`src/rtl/arc4_pkg.sv`:
```
// Shared ARC4 datapath definitions: S-memory geometry and the en/rdy
// controller state encoding used by init, ksa and prga.
package arc4_pkg;

    localparam int unsigned ADDR_W = 8;
    localparam int unsigned S_SIZE = 256;

    typedef enum logic [1:0] {
        IDLE,
        FILL,
        DONE
    } state_t;

endpackage

```
`src/rtl/init.sv`:
```
// ARC4 S-memory initialisation: on request writes S[i] = i for every entry,
// one entry per cycle, then drops wren for a cycle before raising rdy.
module init
    import arc4_pkg::*;
#(
    parameter int unsigned ADDR_W = arc4_pkg::ADDR_W
) (
    input  logic              clk,
    input  logic              rst_n,
    input  logic              en,
    output logic              rdy,
    output logic [ADDR_W-1:0] addr,
    output logic [ADDR_W-1:0] wrdata,
    output logic              wren
);

    state_t            state;
    state_t            state_next;
    logic [ADDR_W-1:0] addr_next;
    logic              wren_next;
    logic              rdy_next;

    // Outputs are computed one cycle ahead so every port comes straight from a flop.
    always_comb begin
        state_next = state;
        addr_next  = addr;
        wren_next  = wren;
        rdy_next   = rdy;
        case (state)
            IDLE: begin
                if (en) begin
                    state_next = FILL;
                    addr_next  = '0;
                    wren_next  = 1'b1;
                    rdy_next   = 1'b0;
                end
            end
            FILL: begin
                if (addr == '1) begin
                    state_next = DONE;
                    wren_next  = 1'b0;
                end else begin
                    addr_next = addr + ADDR_W'(1);
                end
            end
            DONE: begin
                state_next = IDLE;
                rdy_next   = 1'b1;
            end
            default: begin
                state_next = IDLE;
                wren_next  = 1'b0;
                rdy_next   = 1'b1;
            end
        endcase
    end

    always_ff @(posedge clk or negedge rst_n) begin
        if (!rst_n) begin
            state <= IDLE;
            addr  <= '0;
            wren  <= 1'b0;
            rdy   <= 1'b1;
        end else begin
            state <= state_next;
            addr  <= addr_next;
            wren  <= wren_next;
            rdy   <= rdy_next;
        end
    end

    // The write counter doubles as the data value, so wrdata tracks addr exactly.
    assign wrdata = addr;

endmodule

```
`config.mk`:
```
export PLATFORM = ihp-sg13g2
export DESIGN_NAME = init
export DESIGN_NICKNAME = d
export VERILOG_FILES = /design/src/rtl/arc4_pkg.sv /design/src/rtl/init.sv
export SDC_FILE = /design/constraint.sdc
export NUM_CORES = 1
export LEC_CHECK = 0
export ABC_CLOCK_PERIOD_IN_PS = 1300
export BUFFER_PORTS_ARGS = -buffer_cell sg13g2_buf_2
export CORE_AREA = 20 20 83 86
export CTS_BUF_LIST = sg13g2_buf_16
export DETAILED_ROUTE_END_ITERATION = 6
export DIE_AREA = 0 0 103 106
export SYNTH_ARGS = -nofsm -noshare
export SYNTH_HDL_FRONTEND = slang
export SYNTH_SLANG_ARGS = --single-unit
```
`constraint.sdc`:
```
create_clock -name clk -period 1.3 [get_ports clk]
set_clock_uncertainty 0.05 [all_clocks]
set_input_delay 0.065 -clock clk [delete_from_list [all_inputs] [get_ports clk]]
set_output_delay 0.065 -clock clk [all_outputs]
set_load 0.1 [all_outputs]
```
==> results of run 1 <==
## area by class of cell
cell class | count | area [µm²] | share of cell area
multi-input combinational | 51 | 486 | 0.333
timing repair buffer | 24 | 210 | 0.144
clock buffer | 3 | 136 | 0.0931
sequential | 12 | 595 | 0.407
clock inverter | 1 | 5.44 | 0.00372
inverter | 5 | 29.0 | 0.0199
## stage by stage
step	worst slack (ns)	hold slack, ns	cells	instance area, µm²	utilization
after CTS	0.315	0.0925	96	1460	0.388
after global placement	0.338	0.224	92	1320	0.350
after floorplan	0.101	0.112	78	1190	-
after detailed placement	0.321	0.226	92	1320	0.350
after global routing	0.238	0.0935	96	1460	0.388
final	0.311	0.0985	96	1460	0.388
## kinds of logic after synthesis
group | synth area share
DFF | 0.496
buffers and inverters | 0.0934
and+or+nand+nor | 0.248
AOI/OAI and AO/OA | 0.130
muxes | 0.0322
## flip-flops by register name (all words and copies together) (netlist names)
| register | count |
|---|---|
| addr | 8 |
| wren | 1 |
| state | 2 |
| rdy | 1 |
## critical path: stages, from the launching register on
cell,delay [ns]
dfrbpq_2,0.22
and4_2,0.23
and3_1,0.15
nand2_2,0.06
a221oi_1,0.14
## synth_stat cells
cell / n
nand2b_1: 2
inv_1: 4
o21ai_1: 6
dfrbpq_1: 12
and3_1: 1
nand2_1: 9
inv_2: 1
nand3_1: 4
a22oi_1: 2
buf_2: 1
and4_2: 1
mux2_1: 1
nor2b_1: 1
a21oi_1: 7
nand2_2: 1
or2_1: 1
nor2_1: 5
and3_2: 2
mux2_2: 1
buf_4: 1
and2_1: 1
buf_1: 8
a221oi_1: 1
nor3_1: 5
## final timing paths
check	startpoint	slack [ns]	to
setup / recovery	addr[0]	0.31	addr[6]
hold / removal	rst_n	0.1	addr[0]
setup reg to reg	addr[0]	0.31	addr[6]
hold reg to reg	rdy	0.26	rdy
max in group asynchronous	rst_n	0.80	addr[6]
min in group clk	en	0.16	rdy
## metal layers
layer	share of wire	track usage	vias up
Metal1	-	-	303
Metal2	0.46	0.0749	260
Metal3	0.51	0.0579	8
Metal4	0.021	0	0
Metal5	0	0	-
## report_power, final
| part | switching (W) | total, W | internal, W |
|---|---|---|---|
| Sequential | 0.000121 | 0.000827 | 0.000706 |
| Combinational | 0.00108 | 0.00135 | 0.000268 |
| Clock | 0.000109 | 0.000447 | 0.000338 |
| Total | 0.00131 | 0.00262 | 0.00131 |
==> results_dict.tcl, run 1 <==
set metrics [dict create \
    tightest_slew_ns 0.257 \
    drt_iter0_markers 47 \
    layout-drive-gt1-share 0.344 \
    grt_antenna_before_repair 0 \
    gp_congestion 0.516 \
    required_ns 1.23 \
    final_common_cell "buf_2" \
    insertion_delay_ns 0.12 \
    postCtsSetupRepairBufs 0 \
    drt-pass1-iter-count 4 \
    synth.yosys.warnings 1 \
    worst-setup-path-type "reg2reg" \
    syn-num-nets 81 \
    period_needed_ns 0.989 \
    grt_max_degree 9 \
    grt_pass1_wl_um 3600 \
    status "completed" \
    avgSynthCellArea_um2 15.2 \
    drv_fanout 0 \
    cts_tree "done" \
    core_um2 3770 \
    fin_tns_setup_ns 0 \
    antenna_left 0 \
    fp-row-count 16 \
    io_pins 21 \
    grt_pass1_vias 603 \
    cts.clk_slew.worst_paths_ns 0.02 \
    synth_top_cell_by_area "dfrbpq_1" \
    cts.sinks 12 \
    htree_levels 1 \
    cts-root-buf "buf_16" \
    synth_top_cell_area_share 0.496 \
    power_w 0.00262 \
    yosysSeqAreaShare 0.496 \
    synth_cell_types 24 \
    io_buffers 20 \
    metal3WireLength_um 1170 \
    cp_data_arrival_time_ns 0.92 \
    drt-wirelength-per-cell_um 23.8 \
    num-nets-final 100 \
    layout_common_cells "buf_2 (20), nand2_1 (9), dfrbpq_1 (8)" \
    min_path_type "in2async" \
    fin_crit_sh 0.760 \
    rsz0062_at_grt "false" \
    startpoint_type "register" \
    die-area_um2 10900 \
    numCtsBuffers 3 \
    ys_seq_elements 12 \
    clock_path_buffers 2 \
    tapCellCount 0 \
    relSlewSlack 0.897 \
    die_width_um 103 \
    post_cts_resized 0 \
    worstSetupEndpointType "register" \
    fmax_mhz 1010 \
    leakage_nw 151 \
    syn_area_um2 1180 \
    routed_via_density 5.95 \
    vias 571 \
    slew_violations 0 \
    grt_overflow 0 \
    nFillCells 255 \
    initial_utilization 0.314 \
    area_growth_pct 23.4 \
    dpl.hpwl_um 1760 \
    die_height_um 106 \
    setup_viol 0 \
    cap_violations 0 \
    syn_inst 78 \
    track_usage 0.0327 \
    ys_top_cells_by_area "dfrbpq_1 (50%), nand2_1 (5.5%), a21oi_1 (5.4%), buf_1 (4.9%), o21ai_1 (4.6%)" \
    report.final.hold_viol_count 0 \
    cp_max_fo 8 \
    wl_metal4_um 47 \
    post-route-drc-count 0 \
    wirelength_um 2280 \
    cellPowerDensity_nw_per_um2 1790 \
    ff2ff_path_depth 4 \
    antenna_cells 0 \
    metal2_length_um 1060 \
    cts_hold_buf 0 \
    ir_drop_mv 8.93 \
]
Note: power is estimated with default switching activity, not from simulation.
==> inputs of run 2 (changes only) <==
--- a/config.mk
+++ b/config.mk
@@ -5,7 +5,7 @@
 export SDC_FILE = /design/constraint.sdc
 export NUM_CORES = 1
 export LEC_CHECK = 0
-export ABC_CLOCK_PERIOD_IN_PS = 1300
+export ABC_CLOCK_PERIOD_IN_PS = 900
 export BUFFER_PORTS_ARGS = -buffer_cell sg13g2_buf_2
 export CORE_AREA = 20 20 83 86
 export CTS_BUF_LIST = sg13g2_buf_16
==> constraint.sdc (replaced) <==
create_clock -name clk -period 0.9 [get_ports clk]
set_clock_uncertainty 0.05 [all_clocks]
set_input_delay 0.045 -clock clk [delete_from_list [all_inputs] [get_ports clk]]
set_output_delay 0.045 -clock clk [all_outputs]
set_load 0.1 [all_outputs]
==> run 2 against run 1 <==
Against the previous run: the flow now finishes with violations (negative setup slack); sequential power up 33%; critical path depth unchanged; clock-buffer cell count unchanged; non-clock buffer count up 9; die area unchanged; wire length up 4.0%; fmax up 7.9%; utilization up 2.7 points; first-iteration DRC count down 26%; sequential cell count unchanged; via count up 4.4%; clock power up 44%.
==> results_dict.tcl, run 2 (synthesized netlist as in run 1, its figures left out) <==
set metrics [dict create \
    die_width_um 103 \
    initial_utilization 0.314 \
    relSlewSlack 0.895 \
    drt_iter0_markers 35 \
    track_usage 0.0328 \
    fin_crit_sh 1.02 \
    slew_violations 0 \
    sw_frac_of_total 0.490 \
    cp-endpoint "addr[6]" \
    rsz0062_at_grt "true" \
    antenna_cells 0 \
    io_pins 21 \
    cp_max_fo 3 \
    report.final.hold_viol_count 0 \
    setup_slack_ns -0.0163 \
    cts.sinks 12 \
    grt_pass1_vias 600 \
    tightest_slew_ns 0.262 \
    tapCellCount 0 \
    period_needed_ns 0.916 \
    violations "negative setup slack" \
    die_height_um 106 \
    top_regs "addr x8, state x2" \
    gp_congestion 0.524 \
    required_ns 0.83 \
    routed_via_density 5.68 \
    worstReg2RegEnd "addr[6]" \
    postLayoutCoreUtil 0.415 \
    drt-wirelength-per-cell_um 22.6 \
    layout-drive-gt1-share 0.400 \
    fmax_mhz 1090 \
    worst-setup-path-type "reg2reg" \
    grt_antenna_before_repair 0 \
    cellPowerDensity_nw_per_um2 2480 \
    layout_common_cells "buf_2 (23), buf_1 (9), nand2_1 (8)" \
    regMostFlops "addr" \
    pwr-share-comb 0.551 \
    cts.clk_slew.worst_paths_ns 0.02 \
    grt_pass1_wl_um 3660 \
    post-route-drc-count 0 \
    dp_worst_setup_slack_ns 0.0186 \
    metal2_length_um 1160 \
    vias 596 \
    fin_tns_setup_ns -0.0163 \
    grt_max_degree 9 \
    switchingPower_w 0.00190 \
    cts-root-buf "buf_16" \
    numCtsBuffers 3 \
    min_path_type "in2async" \
    cts_tree "done" \
    clock_path_buffers 2 \
    io_buffers 20 \
    cp-startpoint "addr[1]" \
    r2r-start "addr[1]" \
    num-nets-final 109 \
    power_w 0.00388 \
    insertion_delay_ns 0.12 \
    ir_drop_mv 10.7 \
    p_seq_frac 0.283 \
    dpl.hpwl_um 1920 \
    ff2ff_path_depth 4 \
    r2r_slack_ns -0.02 \
    power.share.clock 0.166 \
    dpl_cell_area_um2 1400 \
    grt_overflow 0 \
    startpoint_type "register" \
    fin_area_um2 1570 \
    cap_violations 0 \
    drt-pass1-iter-count 4 \
    worstSetupEndpointType "register" \
    setup_viol 1 \
    core_um2 3770 \
    metal3WireLength_um 1180 \
    leakage_nw 148 \
    area_growth_pct 32.2 \
    wirelength_um 2370 \
    cp_data_arrival_time_ns 0.85 \
    htree_levels 1 \
    fp-row-count 16 \
    die-area_um2 10900 \
    drv_fanout 0 \
    status "finished, violations left" \
    intPower_w 0.00198 \
    largest_reg_flops 8 \
    final_common_cell "buf_2" \
    antenna_left 0 \
    wl_metal4_um 34 \
]
==> run 2: cell types whose count changed in the layout (fill, tap and decap cells not counted), sizes merged <==
cell and change:
buf +9
==> run 2: stage by stage <==
step | hold slack, ns | std cells
2_1_floorplan | 0.0920 | 78
3_3_place_gp | 0.222 | 100
3_5_place_dp | 0.224 | 100
4_1_cts | 0.0922 | 104
5_1_grt | 0.100 | 105
6_report | 0.0997 | 105
==> run 2: worst min path at each step <==
stage                     depth (start not counted)      end  slack, ns
after global routing                              1  addr[3]       0.10
after detailed placement                          1  addr[3]       0.22
after CTS                                         1  addr[3]       0.09
after floorplan                                   0  addr[4]       0.09
final                                             1  addr[3]        0.1
after global placement                            1  addr[3]       0.22
==> run 2: layout make-up <==
cell class / instances / area [µm²]
repair buffers: 33 / 298
clock buffers: 3 / 136
clock inverters: 1 / 5.44
multi-input cells: 51 / 497
fillers: 242 / 2210
inverters: 5 / 29.0
flip-flops and latches: 12 / 601
==> run 2: worst max-delay path: stages, from the launching register on <==
cell,delay (ns)
dfrbpq_2,0.18
and4_2,0.21
and3_1,0.15
nand2_2,0.06
a221oi_1,0.13
==> run 2: timing repair <==
item                                    4_1_cts  5_1_grt
resized for setup                             0        3
hold buffers                                  0        0
setup buffers                                 0        1
endpoints found under the setup margin        0        3
==> run 2: metal layers <==
metal / part of all wire / GRT usage / up-vias
Metal5: 0 / 0 / -
Metal2: 0.49 / 0.0768 / 263
Metal1: - / - / 325
Metal4: 0.014 / 0 / 0
Metal3: 0.50 / 0.0573 / 8
==> run 2: power by group through the flow <==
| stage | Clock (W) | Sequential, W | Combinational (W) |
|---|---|---|---|
| 6_report | 0.000643 | 0.00110 | 0.00214 |
| 2_1_floorplan | 0 | 0.00184 | 0.00101 |
| 3_3_place_gp | 0 | 0.00110 | 0.00212 |
| 4_1_cts | 0.000655 | 0.00110 | 0.00213 |
| 3_5_place_dp | 0 | 0.00111 | 0.00213 |
| 5_1_grt | 0.000675 | 0.00112 | 0.00224 |
==> inputs of run 3 (changes only) <==
--- a/config.mk
+++ b/config.mk
@@ -11,6 +11,7 @@
 export CTS_BUF_LIST = sg13g2_buf_16
 export DETAILED_ROUTE_END_ITERATION = 6
 export DIE_AREA = 0 0 103 106
+export SETUP_SLACK_MARGIN = 0.3
 export SYNTH_ARGS = -nofsm -noshare
 export SYNTH_HDL_FRONTEND = slang
 export SYNTH_SLANG_ARGS = --single-unit
==> run 3 against run 2 <==
Against the previous run: the run still ends with negative setup slack unresolved; hold slack got worse by 0.012 ns; fmax decreased by 4.1%; via count rose by 15%; total power rose by 43%; non-clock buffer count rose by 8; register-to-register slack got worse by 0.04 ns; worst setup slack lost 0.040 ns.
==> results_dict.tcl, run 3 (synthesized netlist as in run 1, its figures left out) <==
set metrics [dict create \
    cap_violations 0 \
    vias 686 \
    die_width_um 103 \
    gp_congestion 0.473 \
    die-area_um2 10900 \
    cp_max_fo 3 \
    layout_common_cells "buf_16 (18), dfrbpq_2 (9), buf_8 (8), buf_1 (8), buf_2 (7)" \
    cts-root-buf "buf_16" \
    leakage_nw 126 \
    drt-pass1-iter-count 4 \
    layout-drive-gt1-share 0.536 \
    dpl.hpwl_um 1920 \
    power_w 0.00557 \
    die_height_um 106 \
    violations "negative setup slack" \
    io_buffers 20 \
    cts_hold_buf 0 \
    drt-wirelength-per-cell_um 29.6 \
    required_ns 0.84 \
    regMostFlops "addr" \
    initial_utilization 0.314 \
    core_um2 3770 \
    clock_path_buffers 2 \
    switchingPower_w 0.00226 \
    fmax_mhz 1050 \
    tightest_slew_ns 0.214 \
    slew_violations 0 \
    grt_overflow 0 \
    cts_tree "done" \
    routed_via_density 6.13 \
    ir_drop_mv 25.1 \
    sw_frac_of_total 0.405 \
    wl_metal4_um 43 \
    fin_crit_sh 1.06 \
    period_needed_ns 0.956 \
    antenna_left 0 \
    cts.clk_slew.worst_paths_ns 0.02 \
    grt_max_degree 9 \
    grt.busiest_layer "Metal2" \
    post-route-drc-count 0 \
    setup_viol 3 \
    largest_reg_flops 8 \
    grt_antenna_before_repair 0 \
    metal2_usage 0.100 \
    area_growth_pct 97.1 \
    worstSetupEndpointType "register" \
    setup_slack_ns -0.0560 \
    min_path_type "in2reg" \
    fp-row-count 16 \
    pwr-share-comb 0.680 \
    p_seq_frac 0.204 \
    postLayoutCoreUtil 0.619 \
    rsz0062_at_grt "true" \
    wirelength_um 3320 \
    tapCellCount 0 \
    cts.sinks 12 \
    track_usage 0.0352 \
    drt_iter0_markers 61 \
    status "finished, violations left" \
    metal3WireLength_um 1190 \
    nFillCells 176 \
    grt_pass1_wl_um 4080 \
    report.final.hold_viol_count 0 \
    top_regs "addr x8, state x2" \
    relSlewSlack 0.915 \
    io_pins 21 \
    cp_data_arrival_time_ns 0.90 \
    num-nets-final 117 \
    drv_fanout 0 \
    grt_pass1_vias 604 \
    intPower_w 0.00331 \
    insertion_delay_ns 0.12 \
    final_common_cell "buf_16" \
    dpl_cell_area_um2 1400 \
    startpoint_type "register" \
    grt_use_metal4 0 \
    antenna_cells 0 \
    fin_area_um2 2340 \
    worst-setup-path-type "reg2reg" \
    grtUsagemetal3 0.0484 \
    htree_levels 1 \
    power.share.clock 0.116 \
    cellPowerDensity_nw_per_um2 2380 \
    numCtsBuffers 3 \
    metal2_length_um 2090 \
]
-- run 3: worst paths after layout --
path | from | end | slack [ns] | cells past startpoint
worst max register to register | addr[2] | addr[5] | -0.06 | 5
worst min-delay path | en | rdy | 0.09 | 3
min in group asynchronous | rst_n | addr[7] | 0.12 | 1
worst max-delay path | addr[2] | addr[5] | -0.06 | 5
max in group asynchronous | rst_n | addr[2] | 0.44 | 2
worst min register to register | rdy | rdy | 0.26 | 2
-- run 3: critical path, stage by stage, from the launching register on --
cell and delay (ns):
dfrbpq_2 0.18, and4_2 0.20, buf_1 0.11, nand3_1 0.13, nor2_1 0.10, a21oi_1 0.06
-- run 3: final cells by class --
type | instances | area [µm²] | share of cell area
timing repair buffer | 41 | 1030 | 0.443
clock buffer | 3 | 136 | 0.0583
sequential | 12 | 604 | 0.259
inverter | 5 | 34.5 | 0.0148
multi-input combinational | 51 | 526 | 0.225
-- run 3: what timing repair did --
item                       4_1_cts  5_1_grt
resized for setup               50       29
setup endpoints to repair       30       27
setup buffers                    1        8
pin swaps                        3        8
-- run 3: power groups by stage --
| stage | Combinational [W] | Clock, W | Sequential [W] |
|---|---|---|---|
| 2_1_floorplan | 0.00124 | 0 | 0.00189 |
| 3_3_place_gp | 0.00212 | 0 | 0.00111 |
| 3_5_place_dp | 0.00213 | 0 | 0.00112 |
| 4_1_cts | 0.00308 | 0.000652 | 0.00113 |
| 5_1_grt | 0.00389 | 0.000667 | 0.00115 |
| 6_report | 0.00378 | 0.000647 | 0.00114 |
-- run 3: stage by stage --
step	hold slack [ns]	TNS, ns	worst slack, ns	instances
after detailed placement	0.239	-0.00144	-0.00144	100
final	0.0882	-0.0873	-0.0560	112
after floorplan	0.0920	-1.47	-0.202	78
after global routing	0.0976	-0.248	-0.0935	112
after CTS	0.108	-0.00330	-0.00195	104
after global placement	0.232	0	0.0281	100
-- run 3: per-layer routing --
layer | part of all wire | vias up
Metal2 | 0.63 | 328
Metal5 | 0 | -
Metal3 | 0.36 | 16
Metal4 | 0.013 | 0
Metal1 | - | 342
